===== config.mk =====
export PLATFORM = ihp-sg13g2
export DESIGN_NAME = mem_lsu_sb
export DESIGN_NICKNAME = d
export VERILOG_FILES = /design/src/rtl/mem_lsu_sb.sv
export SDC_FILE = /design/constraint.sdc
export NUM_CORES = 1
export LEC_CHECK = 0
export BUFFER_PORTS_ARGS = -buffer_cell sg13g2_buf_2
export CORE_ASPECT_RATIO = 0.6
export CORE_MARGIN = 35
export CORE_UTILIZATION = 57
export DETAILED_ROUTE_END_ITERATION = 16
export GPL_ROUTABILITY_DRIVEN = 1
export HOLD_SLACK_MARGIN = 0.02
export PLACE_DENSITY = 0.82
export SKIP_LAST_GASP = 1
export SLEW_MARGIN = 0
export SYNTH_ARGS = -nofsm -noshare
export SYNTH_HDL_FRONTEND = slang
export SYNTH_SLANG_ARGS = --single-unit

===== constraint.sdc =====
create_clock -name clk -period 3.2 [get_ports clk]
set_input_delay 0.32 -clock clk [delete_from_list [all_inputs] [get_ports clk]]
set_output_delay 0.32 -clock clk [all_outputs]
set_load 0.01 [all_outputs]

===== src/rtl/mem_lsu_sb.sv =====
// MEM stage with a non-blocking store buffer that drains to mem_ctrl in the background.
// Define LSU_STLF_EN to add store-to-load forwarding. Type codes: LB=1 LH=2 LW=3 LBU=4 LHU=5 SB=6 SH=7 SW=8.
module mem_lsu_sb #(
  parameter int SB_DEPTH = 4,
  parameter int ADDR_W   = 32,
  parameter int DATA_W   = 32
) (
  input  logic              clk,
  input  logic              rst,
  input  logic [DATA_W-1:0] rd_data_i,
  input  logic [4:0]        rd_addr_i,
  input  logic              rd_enable_i,
  input  logic              load_enable_i,
  input  logic              store_enable_i,
  input  logic [ADDR_W-1:0] mem_addr_i,
  input  logic [3:0]        load_store_type_i,
  output logic [DATA_W-1:0] rd_data_o,
  output logic [4:0]        rd_addr_o,
  output logic              rd_enable_o,
  output logic              stall,
  input  logic              mem_rdy,
  input  logic              mem_busy,
  input  logic [DATA_W-1:0] mem_ldata,
  output logic              mem_needed,
  output logic [DATA_W-1:0] mem_sdata,
  output logic [ADDR_W-1:0] mem_addr,
  output logic [2:0]        mem_width,
  output logic              mem_read_write,
  output logic              mem_fw,
  output logic [DATA_W-1:0] mem_fw_data,
  output logic [4:0]        mem_fw_addr,
  output logic              sb_empty
);
  localparam logic [3:0] EXE_LB  = 4'd1;
  localparam logic [3:0] EXE_LH  = 4'd2;
  localparam logic [3:0] EXE_LW  = 4'd3;
  localparam logic [3:0] EXE_LBU = 4'd4;
  localparam logic [3:0] EXE_LHU = 4'd5;
  localparam logic [3:0] EXE_SB  = 4'd6;
  localparam logic [3:0] EXE_SH  = 4'd7;
  localparam logic [3:0] EXE_SW  = 4'd8;
  localparam int PTR_W = $clog2(SB_DEPTH);

  typedef enum logic [2:0] {
    IDLE    = 3'd0,
    LD_REQ  = 3'd1,
    LD_WAIT = 3'd2,
    ST_REQ  = 3'd3,
    ST_WAIT = 3'd4
  } state_e;

  state_e            state_q, state_d;
  logic [PTR_W-1:0]  head_q, head_d, tail_q, tail_d;
  logic [PTR_W:0]    count_q, count_d;
  logic [ADDR_W-1:0] sb_addr_q  [SB_DEPTH];
  logic [2:0]        sb_width_q [SB_DEPTH];
  logic [DATA_W-1:0] sb_data_q  [SB_DEPTH];

  logic              full, pop, enq, ld_eligible, fwd_hit;
  logic [2:0]        acc_width;
  logic [DATA_W-1:0] fwd_data;

  function automatic logic [2:0] access_width(input logic [3:0] t);
    case (t)
      EXE_LB, EXE_LBU, EXE_SB: return 3'd1;
      EXE_LH, EXE_LHU, EXE_SH: return 3'd2;
      EXE_LW, EXE_SW:          return 3'd4;
      default:                 return 3'd4;
    endcase
  endfunction

  function automatic logic [DATA_W-1:0] mask_store(input logic [DATA_W-1:0] d, input logic [2:0] w);
    case (w)
      3'd1:    return {{(DATA_W-8){1'b0}}, d[7:0]};
      3'd2:    return {{(DATA_W-16){1'b0}}, d[15:0]};
      default: return d;
    endcase
  endfunction

  function automatic logic [DATA_W-1:0] extend_load(input logic [DATA_W-1:0] d, input logic [3:0] t);
    case (t)
      EXE_LB:  return {{(DATA_W-8){d[7]}}, d[7:0]};
      EXE_LBU: return {{(DATA_W-8){1'b0}}, d[7:0]};
      EXE_LH:  return {{(DATA_W-16){d[15]}}, d[15:0]};
      EXE_LHU: return {{(DATA_W-16){1'b0}}, d[15:0]};
      EXE_LW:  return d;
      default: return d;
    endcase
  endfunction

  assign acc_width = access_width(load_store_type_i);
  assign full      = (count_q == (PTR_W+1)'(SB_DEPTH));
  assign sb_empty  = (count_q == '0);
  assign pop       = (state_q == ST_WAIT) && mem_rdy;
  // A full buffer still accepts a store in the cycle its head retires.
  assign enq       = store_enable_i && (!full || pop);

`ifdef LSU_STLF_EN
  logic             same_word;
  logic [PTR_W-1:0] fwd_idx;

  // Walk oldest to youngest so the last same-word entry decides hit or wait.
  always_comb begin
    same_word = 1'b0;
    fwd_hit   = 1'b0;
    fwd_data  = '0;
    fwd_idx   = '0;
    for (int i = 0; i < SB_DEPTH; i++) begin
      fwd_idx = head_q + PTR_W'(i);
      if (((PTR_W+1)'(i) < count_q) &&
          (sb_addr_q[fwd_idx][ADDR_W-1:2] == mem_addr_i[ADDR_W-1:2])) begin
        same_word = 1'b1;
        fwd_hit   = (sb_addr_q[fwd_idx] == mem_addr_i) && (sb_width_q[fwd_idx] >= acc_width);
        fwd_data  = sb_data_q[fwd_idx];
      end
    end
    fwd_hit = fwd_hit && load_enable_i;
  end

  assign ld_eligible = load_enable_i && !same_word && (state_q == IDLE);
`else
  assign fwd_hit     = 1'b0;
  assign fwd_data    = '0;
  assign ld_eligible = load_enable_i && sb_empty && (state_q == IDLE);
`endif

  always_comb begin
    head_d  = head_q;
    tail_d  = tail_q;
    count_d = count_q;
    if (enq) tail_d = tail_q + 1'b1;
    if (pop) head_d = head_q + 1'b1;
    case ({enq, pop})
      2'b10:   count_d = count_q + 1'b1;
      2'b01:   count_d = count_q - 1'b1;
      default: count_d = count_q;
    endcase
  end

  always_ff @(posedge clk or posedge rst) begin
    if (rst) begin
      state_q <= IDLE;
      head_q  <= '0;
      tail_q  <= '0;
      count_q <= '0;
    end else begin
      state_q <= state_d;
      head_q  <= head_d;
      tail_q  <= tail_d;
      count_q <= count_d;
    end
  end

  always_ff @(posedge clk) begin
    if (enq) begin
      sb_addr_q[tail_q]  <= mem_addr_i;
      sb_width_q[tail_q] <= acc_width;
      sb_data_q[tail_q]  <= mask_store(rd_data_i, acc_width);
    end
  end

  // Drain starts the cycle after a store lands, even into an empty buffer.
  always_comb begin
    state_d        = state_q;
    stall          = 1'b0;
    rd_data_o      = rd_data_i;
    mem_needed     = 1'b0;
    mem_sdata      = '0;
    mem_addr       = '0;
    mem_width      = '0;
    mem_read_write = 1'b0;
    case (state_q)
      IDLE:    if (ld_eligible) state_d = LD_REQ;
               else if (!sb_empty || enq) state_d = ST_REQ;
      LD_REQ:  if (!mem_busy) state_d = LD_WAIT;
      LD_WAIT: if (mem_rdy) state_d = IDLE;
      ST_REQ:  if (!mem_busy) state_d = ST_WAIT;
      ST_WAIT: if (mem_rdy) state_d = IDLE;
      default: state_d = IDLE;
    endcase
    if (state_q == LD_REQ || state_q == LD_WAIT) begin
      mem_needed     = (state_q == LD_REQ);
      mem_addr       = mem_addr_i;
      mem_width      = acc_width;
      mem_read_write = 1'b1;
    end else if (state_q == ST_REQ || state_q == ST_WAIT) begin
      mem_needed = (state_q == ST_REQ);
      mem_addr   = sb_addr_q[head_q];
      mem_width  = sb_width_q[head_q];
      mem_sdata  = sb_data_q[head_q];
    end
    if (load_enable_i) begin
      rd_data_o = extend_load(fwd_hit ? fwd_data : mem_ldata, load_store_type_i);
      stall     = !fwd_hit && !((state_q == LD_WAIT) && mem_rdy);
    end else if (store_enable_i) begin
      stall = full && !pop;
    end
    if (rst) begin
      stall          = 1'b0;
      rd_data_o      = '0;
      mem_needed     = 1'b0;
      mem_sdata      = '0;
      mem_addr       = '0;
      mem_width      = '0;
      mem_read_write = 1'b0;
    end
  end

  assign rd_addr_o   = rst ? 5'd0 : rd_addr_i;
  assign rd_enable_o = rst ? 1'b0 : rd_enable_i;
  assign mem_fw      = !rst;
  assign mem_fw_addr = rst ? 5'd0 : rd_addr_i;
  assign mem_fw_data = rst ? '0 : (load_enable_i ? rd_data_o : rd_data_i);
endmodule


# After elaboration in Yosys (flattened, before gate mapping)

Memories as Yosys holds them, arrays and structs flattened.
Index checks and enable logic that the tools add are counted.

Memory bits (read-only): 48
Input port bits: 112
Output and inout port bits: 147
Flip-flop bits (word level): 10
Logic and storage cells: 84
Bits in writable memories: 268
Memories: 4
Bits in latches: 0

Memories:

| memory           | words | bits a word | read ports | clocked after memory_dff | write ports | RTL line | source |
|---|---|---|---|---|---|---|---|
| sb_addr_q        | 4     | 32          | 1          | 0                        | 1           | 55       | `logic [ADDR_W-1:0] sb_addr_q [SB_DEPTH];` |
| sb_data_q        | 4     | 32          | 1          | 0                        | 1           | 57       | `logic [DATA_W-1:0] sb_data_q [SB_DEPTH];` |
| (name not given) | 16    | 3           | 1          | 0                        | 0           | 64       | `case (t)` |
| sb_width_q       | 4     | 3           | 1          | 0                        | 1           | 56       | `logic [2:0] sb_width_q [SB_DEPTH];` |

Div/mod/pow operators: 0
Multiply operators: 0
Shift-type cells: 0
Bitwise operators: 0
Reduce and logical (&&, ||, !) cells: 20
$lt $le $gt $ge: 0
Add/subtract/negate cells: 4
Multiplexer cells: 35
Equal/unequal tests: 17

Operators with widths:

| operator                                              | count |
|---|---|
| two-way mux 32 bit                                    | 11 |
| case mux 32 bit (4 select lines)                      | 1 |
| case mux 32 bit (2 select lines)                      | 1 |
| two-way mux 3 bit                                     | 8 |
| case mux 3 bit (4 select lines)                       | 1 |
| two-way mux 1 bit                                     | 11 |
| equality test 3 x 2 -> 1 bit, second input constant   | 3 |
| equality test 4 x 3 -> 1 bit, second input constant   | 2 |
| equality test 3 x 1 -> 1 bit, second input constant   | 2 |
| equality test 3 bit, second input constant            | 2 |
| logical AND 1 bit                                     | 6 |
| zero test 3 bit                                       | 2 |
| case mux 3 bit (2 select lines)                       | 1 |
| zero test 1 bit                                       | 5 |
| two-way mux 5 bit                                     | 1 |
| adder 2 x 1 -> 2 bit, second input constant           | 2 |
| equality test 4 x 1 -> 1 bit, second input constant   | 1 |
| equality test 4 x 2 -> 1 bit, second input constant   | 1 |
| logical OR 1 bit                                      | 4 |
| inequality test 2 bit, second input constant          | 2 |
| AND reduction 4 bit                                   | 1 |
| adder 3 x 1 -> 3 bit, second input constant           | 1 |
| inequality test 3 x 2 -> 1 bit, second input constant | 1 |
| subtractor 3 x 1 -> 3 bit, second input constant      | 1 |
| 5 further kinds                                       | 5 |

# Logic depth before layout (Yosys ltp)

Gate-level depths: netlist of run 1.

Depth in word-level cells: 8
Mapped depth: 9
Gate-level depth less buffers: 4

# Least setup slack after synthesis of run 1

Ideal clock, no wire load.

Path type: input to output
Start: input load_store_type_i[1]
End: output rd_data_o[20]
Required time: 2.880 ns
Arrival time: 1.207 ns
Cell stages on the path: 9
Slack: 1.673 ns
Cell sequence: buf_2 > or2_1 > o21ai_1 > buf_4 > nor2b_1 > buf_4 > buf_2 > a21oi_1 > buf_1

Cells in the longest elaborated chain, start to end: 4
Elaborated cells on any way between the ends: 7

RTL lines:

| element                                                    | RTL line | source |
|---|---|---|
| start: declaration                                         | 16       | `input logic [3:0] load_store_type_i,` |
| equality test 4 x 3 -> 1 bit, or another cell as far along | 81       | `case (t)` |
| case mux 32 bit (4 select lines) *                         | 81       |  |
| two-way mux 32 bit *                                       | 192      | `if (load_enable_i) begin` |
| two-way mux 32 bit *                                       | 198      | `if (rst) begin` |
| end: declaration                                           | 17       | `output logic [DATA_W-1:0] rd_data_o,` |

Mark *: on every way between the ends. The rest lies on a longest branch, timed or not.

# Final worst setup path of run 1

Start: register state_q[0]
End: output mem_addr[3]

Cells in the longest elaborated chain, start to end: 5
Elaborated cells on any way between the ends: 9

RTL lines:

| element                                                                    | RTL line | source |
|---|---|---|
| start: declaration                                                         | 52       | `state_e state_q, state_d;` |
| start signal: assignment                                                   | 147      | `state_q <= state_d;` |
| equality test 3 x 2 -> 1 bit / equality test 3 bit (equally long branches) | 186      | `end else if (state_q == ST_REQ \|\| state_q == ST_WAIT) begin` |
| logical OR 1 bit                                                           | 186      |  |
| two-way mux 32 bit                                                         | 186      |  |
| two-way mux 32 bit *                                                       | 181      | `if (state_q == LD_REQ \|\| state_q == LD_WAIT) begin` |
| two-way mux 32 bit *                                                       | 198      |  |
| end: declaration                                                           | 26       | `output logic [ADDR_W-1:0] mem_addr,` |

Marks and branches as above.

==> reports/results.ini, run 1 <==
[run_status]
status=finished, final reports clean

[layout]
antenna_cells=0
nets=1723
n_fill_cell=1798
drive_gt1_share_pct=19.9
stdcell_area_mm2=0.0312
syn_to_final_growth_pct=20.3
stdcell_count=1615

[timing]
maxSlewHeadroom_pct=76.0
fin_tns_setup_ns=0
worst_slew_pin_slew_ns=0.602
finalCritPeriodShare_pct=72.0
fmax_mhz=434
finalSetupViolCount=0
hold_violations=0
rsz0062_at_grt=no
min_period_ns=2.30
final_max_slew_viol_count=0
worst_clock_skew_ns=0.00972
drv_fanout=0
setup_ws_ns=0.895

[place]
portBuffers=258
dp_hpwl_mm=43.4
place_inst=1565
place_congestion=0.582
placed_cell_area_mm2=0.0291
pre_cts_slack_ns=1.18

[power]
ir_drop_mv=7.28
report.power.total_mw=14.8
p_per_area_mw_per_mm2=475
leakage_nw=1030

[synth]
yosysSeqAreaShare_pct=52.6
avgSynthCellArea_um2=24.5
synth_cells=1057
synthTopCellsByArea=dfrbpq_1, mux2_1, mux4_1, and2_1, buf_16
yosysTopAreaCell=dfrbpq_1
syn_area_mm2=0.0259
netlist.area_leader.share_pct=52.6
synth.distinct_cells=30
ys_warn_count=1
ys_ff_latch=278

[grt]
antenna_found_initial=0
grt_pass1_vias=10300
grt_max_degree=9
grt_pass1_wl_mm=79.3
track_usage_pct=8.46
overflow=0

[drt]
dr_wl_metal4_um=598
vias=9136
metal3_length_mm=24.2
first_iter_violations=371
route.detailed.drc=0
dr.pass1.iters=4
ant_nets=0
routedWlPerCell_um=33.4
wirelength_metal2_mm=29.2
wirelength_mm=54.0
vias_per_cell=5.66

[cts]
clockRootBuffer=buf_8
htreeDepth=3
cts_buffers=44
ctsLongestPathBuffers=3
clk_latency_ns=0.31
cts_hold_buf=0
cts_resized=0
clk_pin_slew_ns=0.03
postCtsSetupRepairBufs=0
cts_tree=built
cts_sinks=278

[floorplan]
start_util_pct=59.3
taps=0
core_area_mm2=0.0437
io_pins=259
die_y_um=235
dieWidth_um=345
die-area_mm2=0.0812
placementRows=42

[worst_setup_path]
critical_path_buf_inv_count=4
path_depth=8
endpoint_kind=output port
timing.reg2reg.setup_slack_ns=1.41
reg2reg_depth=6
cp_common_cell=buf_1
r2r-end=sb_addr_q[1][18]$_DFFE_PP_
crit_path_end=mem_addr[3]
cp.required_ns=2.88
crit_chain=nor2b_1, a22oi_1, nor2_2, buf_1, buf_1, buf_1, a21o_1, buf_2
slowest_delay_ns=0.27
crit_family=buffers and inverters
crit_start=state_q[0]$_DFFE_PP0P_
cp_slowest_cell=dfrbpq_1
r2r-start=state_q[0]$_DFFE_PP0P_
cp-start-kind=flop
cp_max_fo=8
crit_type=flop to output port
arrival_ns=1.98

[flow_run]
cap_violations=0

[min_path]
holdCritPathClass=input port to flop

[worst min-delay path by stage]
stage,from,depth (start not counted),to,slack [ns]
after floorplan,tail_q[1]$_DFFE_PP0P_,1,tail_q[1]$_DFFE_PP0P_,0.29
after global placement,tail_q[0]$_DFFE_PP0P_,1,tail_q[0]$_DFFE_PP0P_,0.31
after detailed placement,tail_q[0]$_DFFE_PP0P_,1,tail_q[0]$_DFFE_PP0P_,0.31
after CTS,mem_addr_i[11],2,sb_addr_q[3][11]$_DFFE_PP_,0.20
after global routing,mem_addr_i[25],2,sb_addr_q[2][25]$_DFFE_PP_,0.20
final,mem_addr_i[28],2,sb_addr_q[0][28]$_DFFE_PP_,0.23
[power by group]
group          total, mW  internal (mW)  switching [mW]
registers           7.67           7.04           0.628
clock network       3.04           2.02            1.02
logic               4.09           2.52            1.56
[synthesized netlist by cell type]
library cell,n
a21oi_1,43
tiehi,1
nand4_1,1
nor3_1,8
nand2_2,2
dfrbpq_1,278
buf_2,20
nor2_1,17
and4_1,1
and2_1,94
nor2_2,4
xor2_1,2
xnor2_1,6
mux4_1,67
nand3_1,2
a22oi_1,6
buf_1,58
nor2b_1,11
buf_4,22
mux2_1,269
o21ai_1,32
nand2b_1,10
buf_8,7
a21o_1,35
nand3b_1,4
buf_16,17
nand2_1,30
inv_1,6
nor4_1,1
or2_1,3
[kinds of logic (layout without fill, tap and decap cells)]
kind of cell / Yosys count / in the layout / synth area share, %
muxes: 336 / 336 / 28.7
other: 1 / 268 / 0.0280
AOI/OAI and AO/OA: 116 / 116 / 4.59
buffers and inverters: 130 / 421 / 7.30
DFF: 278 / 278 / 52.6
xor gates and xnor gates: 8 / 8 / 0.448
and+or+nand+nor: 188 / 188 / 6.39
[layout by cell type (no fill, tap or decap), types with 32 or more instances in the layout]
| cell | netlist | layout |
|---|---|---|
| buf_2 | 20 | 265 |
| a21o_1 | 35 | 35 |
| o21ai_1 | 32 | 32 |
| buf_16 | 17 | 40 |
| mux4_1 | 67 | 67 |
| buf_1 | 58 | 99 |
| dfrbpq_1 | 278 | 278 |
| mux2_1 | 269 | 269 |
| a21oi_1 | 43 | 43 |
| tiehi | 1 | 268 |
| and2_1 | 94 | 94 |
[routing by layer]
| layer | up-vias | GRT usage (%) | part of all wire, % |
|---|---|---|---|
| Metal1 | 4880 | - | - |
| Metal2 | 4150 | 20.0 | 54 |
| Metal3 | 106 | 14.3 | 45 |
| Metal4 | 0 | 0.0260 | 1.1 |
| Metal5 | - | 0 | 0 |
[area by class of cell]
class / count / area, um2 / share of cell area, %
flip-flops and latches: 278 / 13600 / 43.7
clock buffers: 49 / 2030 / 6.50
multi-input cells: 648 / 10400 / 33.4
repair buffers: 365 / 3140 / 10.1
clock inverters: 1 / 7.26 / 0.0233
tie cells: 268 / 1950 / 6.24
inverters: 6 / 32.7 / 0.105
[sequential cells by signal (all words and copies together) (netlist names)]
name / count
sb_addr_q: 128
count_q: 3
sb_width_q: 12
tail_q: 2
state_q: 3
head_q: 2
sb_data_q: 128
[stage by stage]
stage          hold slack, ns  utilization (%)
2_1_floorplan           0.288                -
3_3_place_gp            0.305             66.7
3_5_place_dp            0.308             66.7
4_1_cts                 0.204             71.4
5_1_grt                 0.202             71.4
6_report                0.234             71.4
No activity file was read; power rests on OpenSTA's default activity.
==> run 2, diff against run 1 <==
==> constraint.sdc (replaced) <==
create_clock -name clk -period 2.2 [get_ports clk]
set_input_delay 0.22 -clock clk [delete_from_list [all_inputs] [get_ports clk]]
set_output_delay 0.22 -clock clk [all_outputs]
set_load 0.01 [all_outputs]
==> run 2 against run 1 <==
Compared with the run above: first-iteration DRC count shrank 5.9%; via count rose by 0.13%; critical endpoint unchanged; final area increased by 0.37%; clock skew is 0.00096 ns lower.
==> reports/results.ini, run 2 (synthesized netlist as in run 1, its figures left out) <==
[run_status]
status=finished, final reports clean

[worst_setup_path]
r2r-start=state_q[0]$_DFFE_PP0P_
endpoint_kind=output port
crit_chain=xnor2_1, nor3_1, buf_2, buf_2, buf_1, and2_1, a21o_1, buf_2
cp_max_fo=8
r2r-end=sb_addr_q[1][9]$_DFFE_PP_
cp_common_cell=buf_2
cp-start-kind=flop
cp.required_ns=1.98
arrival_ns=1.75
timing.reg2reg.setup_slack_ns=0.50
crit_type=flop to output port
slowest_delay_ns=0.28
cp_slowest_cell=dfrbpq_1
reg2reg_depth=6

[drt]
wirelength_mm=54.4
route.detailed.drc=0
dr.pass1.iters=5
ant_nets=0
first_iter_violations=349
vias=9148
dr_wl_metal4_um=690
routedWlPerCell_um=33.4
vias_per_cell=5.62
metal3_length_mm=24.9
wirelength_metal2_mm=28.8

[flow_run]
cap_violations=0

[grt]
overflow=0
grt_max_degree=9
antenna_found_initial=0
grt_pass1_vias=10400
track_usage_pct=8.54
grt_pass1_wl_mm=79.8

[cts]
cts_buffers=44
clockRootBuffer=buf_8
ctsLongestPathBuffers=3
cts_resized=0
cts_sinks=278
postCtsSetupRepairBufs=0
clk_pin_slew_ns=0.03
htreeDepth=3
cts_hold_buf=0
cts_tree=built
clk_latency_ns=0.31

[power]
power_frac_clock_pct=20.5
comb_power_share_pct=27.7
p_per_area_mw_per_mm2=690
switching_power_mw=4.72
power_frac_seq_pct=51.7
switching_share_pct=21.9
p_int_mw=16.9
ir_drop_mv=7.26
leakage_nw=1030

[place]
place_congestion=0.586
dp_hpwl_mm=43.7
portBuffers=258
placed_cell_area_mm2=0.0292
pre_cts_slack_ns=0.489

[floorplan]
placementRows=42
start_util_pct=59.3
core_area_mm2=0.0437
die-area_mm2=0.0812
dieWidth_um=345
die_y_um=235
taps=0
io_pins=259

[min_path]
min_from=mem_addr_i[7]
hold_path_depth=2
min_to=sb_addr_q[1][7]$_DFFE_PP_
holdCritPathClass=input port to flop

[layout]
nets=1735
syn_to_final_growth_pct=20.7
final_cell_mix=buf_2, dfrbpq_1, mux2_1
n_fill_cell=1818
reg.largest.list=sb_addr_q (128), sb_data_q (128), sb_width_q (12)
stdcell_area_mm2=0.0313
mostFrequentLayoutCell=buf_2
drive_gt1_share_pct=20.8
antenna_cells=0
seq_area_mm2=0.0136
multi_input_area_mm2=0.0104

[timing]
maxSlewHeadroom_pct=80.3
fin_tns_setup_ns=0
rsz0062_at_grt=no
drv_fanout=0
finalCritPeriodShare_pct=89.4
finalSetupViolCount=0
final_max_slew_viol_count=0
worst_clock_skew_ns=0.00876
fmax_mhz=508
setup_ws_ns=0.233
worst_slew_pin_slew_ns=0.494
hold_violations=0
min_period_ns=1.97

-- run 2: per-layer routing --
layer | vias to the layer above | part of all wire (%) | track usage, %
Metal1 | 4900 | - | -
Metal2 | 4145 | 53 | 19.7
Metal3 | 103 | 46 | 14.9
Metal4 | 0 | 1.3 | 0
Metal5 | - | 0 | 0
-- run 2: per-stage QoR --
| stage | hold slack (ns) | util [%] | total power [mW] | cells |
|---|---|---|---|---|
| after global routing | 0.100 | 71.6 | 22.5 | 1627 |
| after floorplan | 0.288 | - | 15.9 | 1324 |
| after CTS | 0.106 | 71.6 | 21.7 | 1627 |
| after detailed placement | 0.310 | 67.0 | 17.2 | 1577 |
| after global placement | 0.308 | 67.0 | 17.0 | 1577 |
| final | 0.136 | 71.6 | 21.6 | 1627 |
-- run 2: how the worst max path moves through the flow --
stage                                 from                         end  slack (ns)  cells after the start
global route        state_q[0]$_DFFE_PP0P_                 mem_addr[3]        0.07                      8
global placement    state_q[0]$_DFFE_PP0P_  sb_addr_q[1][10]$_DFFE_PP_        0.53                      6
CTS                 state_q[0]$_DFFE_PP0P_                 mem_addr[3]        0.20                      8
finish              state_q[0]$_DFFE_PP0P_                 mem_addr[3]        0.23                      8
floorplan             load_store_type_i[1]               rd_data_o[20]        0.87                      9
detailed placement  state_q[0]$_DFFE_PP0P_   sb_addr_q[1][8]$_DFFE_PP_        0.49                      6
-- run 2: cell type report --
type	instances	share of cell area [%]
clock inverter	1	0.0232
timing repair buffer	377	10.4
sequential	278	43.5
multi-input combinational	648	33.2
clock buffer	49	6.48
tie	268	6.22
inverter	6	0.104
-- run 2: power groups by stage --
stage / Clock (mW) / Sequential (mW) / Combinational (mW)
3_3_place_gp: 0 / 11.2 / 5.89
2_1_floorplan: 0 / 10.8 / 5.12
5_1_grt: 4.64 / 11.4 / 6.46
3_5_place_dp: 0 / 11.2 / 5.99
6_report: 4.43 / 11.2 / 5.98
4_1_cts: 4.47 / 11.2 / 6.06
-- run 2: worst max-delay path: cells and delay by family (launching register included) --
kind | cells | cell delay, ns
AND/OR/NAND/NOR | 2 | 0.31
flip-flops | 1 | 0.28
AO/OA/AOI/OAI | 1 | 0.08
XOR/XNOR | 1 | 0.13
buffers and inverters | 4 | 0.63
==> run 3, diff against run 2 <==
--- a/config.mk
+++ b/config.mk
@@ -8,11 +8,10 @@
 export BUFFER_PORTS_ARGS = -buffer_cell sg13g2_buf_2
 export CORE_ASPECT_RATIO = 0.6
 export CORE_MARGIN = 35
-export CORE_UTILIZATION = 57
+export CORE_UTILIZATION = 40
 export DETAILED_ROUTE_END_ITERATION = 16
 export GPL_ROUTABILITY_DRIVEN = 1
 export HOLD_SLACK_MARGIN = 0.02
-export PLACE_DENSITY = 0.82
 export SKIP_LAST_GASP = 1
 export SLEW_MARGIN = 0
 export SYNTH_ARGS = -nofsm -noshare
==> run 3 against run 2 <==
Compared with the run above: register-to-register slack better by 0.06 ns; clock-buffer cell count did not move; clock power rose by 8.6%; flip-flop and latch count unchanged; critical path type unchanged.
==> reports/results.ini, run 3 (synthesized netlist as in run 1, its figures left out) <==
[power]
comb_power_share_pct=27.2
power_frac_seq_pct=50.8
p_per_area_mw_per_mm2=694
switching_share_pct=21.3
leakage_nw=2210
switching_power_mw=4.66
p_int_mw=17.2
power_frac_clock_pct=22.0
ir_drop_mv=5.75

[worst_setup_path]
cp_common_cell=buf_1
cp.required_ns=1.98
crit_type=flop to output port
cp_slowest_cell=nor3_1
endpoint_kind=output port
crit_chain=xnor2_1, nor3_1, buf_1, buf_1, and2_1, a21o_1, buf_2
cp-start-kind=flop
arrival_ns=1.71
crit_family=buffers and inverters
cp_max_fo=8
slowest_delay_ns=0.30
critical_path_buf_inv_count=3

[timing]
rsz0062_at_grt=no
setup_ws_ns=0.273
worst_slew_pin_slew_ns=0.419
maxSlewHeadroom_pct=83.3
fin_tns_setup_ns=0
fmax_mhz=519
final_max_slew_viol_count=0
min_period_ns=1.93
worst_clock_skew_ns=0.00538
finalSetupViolCount=0
finalCritPeriodShare_pct=87.6
hold_violations=0
drv_fanout=0

[place]
portBuffers=258
pre_cts_slack_ns=0.480
dp_hpwl_mm=42.7
place_congestion=0.492

[floorplan]
start_util_pct=40.9
placementRows=51
io_pins=259
core_area_mm2=0.0633
die-area_mm2=0.106
die_y_um=267
dieWidth_um=399
taps=0

[grt]
track_usage_pct=6.49
grt_pass1_wl_mm=80.0
grt_max_degree=9
grt_pass1_vias=10300
antenna_found_initial=0
overflow=0

[layout]
nets=1733
n_fill_cell=3478
reg.largest.list=sb_addr_q (128), sb_data_q (128), sb_width_q (12)
antenna_cells=0
final_cell_mix=dfrbpq_1, buf_2, mux2_1
drive_gt1_share_pct=20.5
mostFrequentLayoutCell=dfrbpq_1
syn_to_final_growth_pct=21.6

[drt]
first_iter_violations=322
vias=9047
routedWlPerCell_um=33.0
wirelength_mm=53.7
route.detailed.drc=0
ant_nets=0
dr.pass1.iters=4
vias_per_cell=5.57

[min_path]
holdCritPathClass=input port to flop

[cts]
cts_hold_buf=0
clockRootBuffer=buf_16
cts_tree=built
clk_pin_slew_ns=0.03
cts_resized=0
ctsLongestPathBuffers=3
htreeDepth=3
cts_buffers=44
postCtsSetupRepairBufs=0
clk_latency_ns=0.27
cts_sinks=278

[run_status]
status=finished, final reports clean

[flow_run]
cap_violations=0

==> run 3: cell types whose count changed in the layout (fill, tap and decap cells not counted), sizes merged <==
cell	change
buf	-2
==> run 3: worst paths after layout <==
check / slack, ns / depth (start not counted) / endpoint / from
max: 0.27 / 7 / mem_addr[22] / state_q[0]$_DFFE_PP0P_
max reg2reg: 0.56 / 7 / sb_data_q[2][3]$_DFFE_PP_ / state_q[2]$_DFFE_PP0P_
min: 0.17 / 3 / state_q[2]$_DFFE_PP0P_ / mem_busy
min reg2reg: 0.31 / 1 / sb_data_q[2][28]$_DFFE_PP_ / sb_data_q[2][28]$_DFFE_PP_
min in group asynchronous: 0.38 / 2 / head_q[0]$_DFFE_PP0P_ / rst
max in group asynchronous: 1.48 / 3 / count_q[0]$_DFFE_PP0P_ / rst
==> run 3: tightest hold or removal path: cells and delay by family <==
kind | cells | cell delay (ns)
simple gates | 2 | 0.12
buf+inv | 1 | 0.06
==> run 3: metal layers <==
| metal | routed length, um | vias up | global-route usage [%] |
|---|---|---|---|
| Metal2 | 29900 | 4093 | 15.7 |
| Metal5 | 0 | - | 0 |
| Metal3 | 23300 | 53 | 10.7 |
| Metal4 | 491 | 0 | 0 |
| Metal1 | - | 4901 | - |
==> run 3: through the flow <==
stage	total power, mW	std cells	area (um2)	util, %	hold slack (ns)
after floorplan	15.9	1324	27800	-	0.288
after global placement	17.1	1575	29300	46.2	0.302
after detailed placement	17.2	1575	29300	46.2	0.309
after CTS	22.1	1625	31500	49.8	0.132
after global routing	22.9	1625	31500	49.8	0.137
final	21.9	1625	31500	49.8	0.170
==> run 3: area by class of cell <==
| class | count | area (um2) | share of cell area [%] |
|---|---|---|---|
| clock buffers | 49 | 2220 | 7.06 |
| multi-input cells | 648 | 10400 | 33.0 |
| tie cells | 268 | 1950 | 6.18 |
| inverters | 6 | 32.7 | 0.104 |
| flip-flops and latches | 278 | 13600 | 43.2 |
| clock inverters | 1 | 7.26 | 0.0230 |
| repair buffers | 375 | 3270 | 10.4 |
==> run 3: power groups by stage <==
stage	Combinational (mW)	Clock [mW]	Sequential (mW)
after global routing	6.49	5.07	11.3
after floorplan	5.12	0	10.8
after global placement	5.97	0	11.2
final	5.93	4.81	11.1
after detailed placement	6.03	0	11.2
after CTS	6.08	4.89	11.1
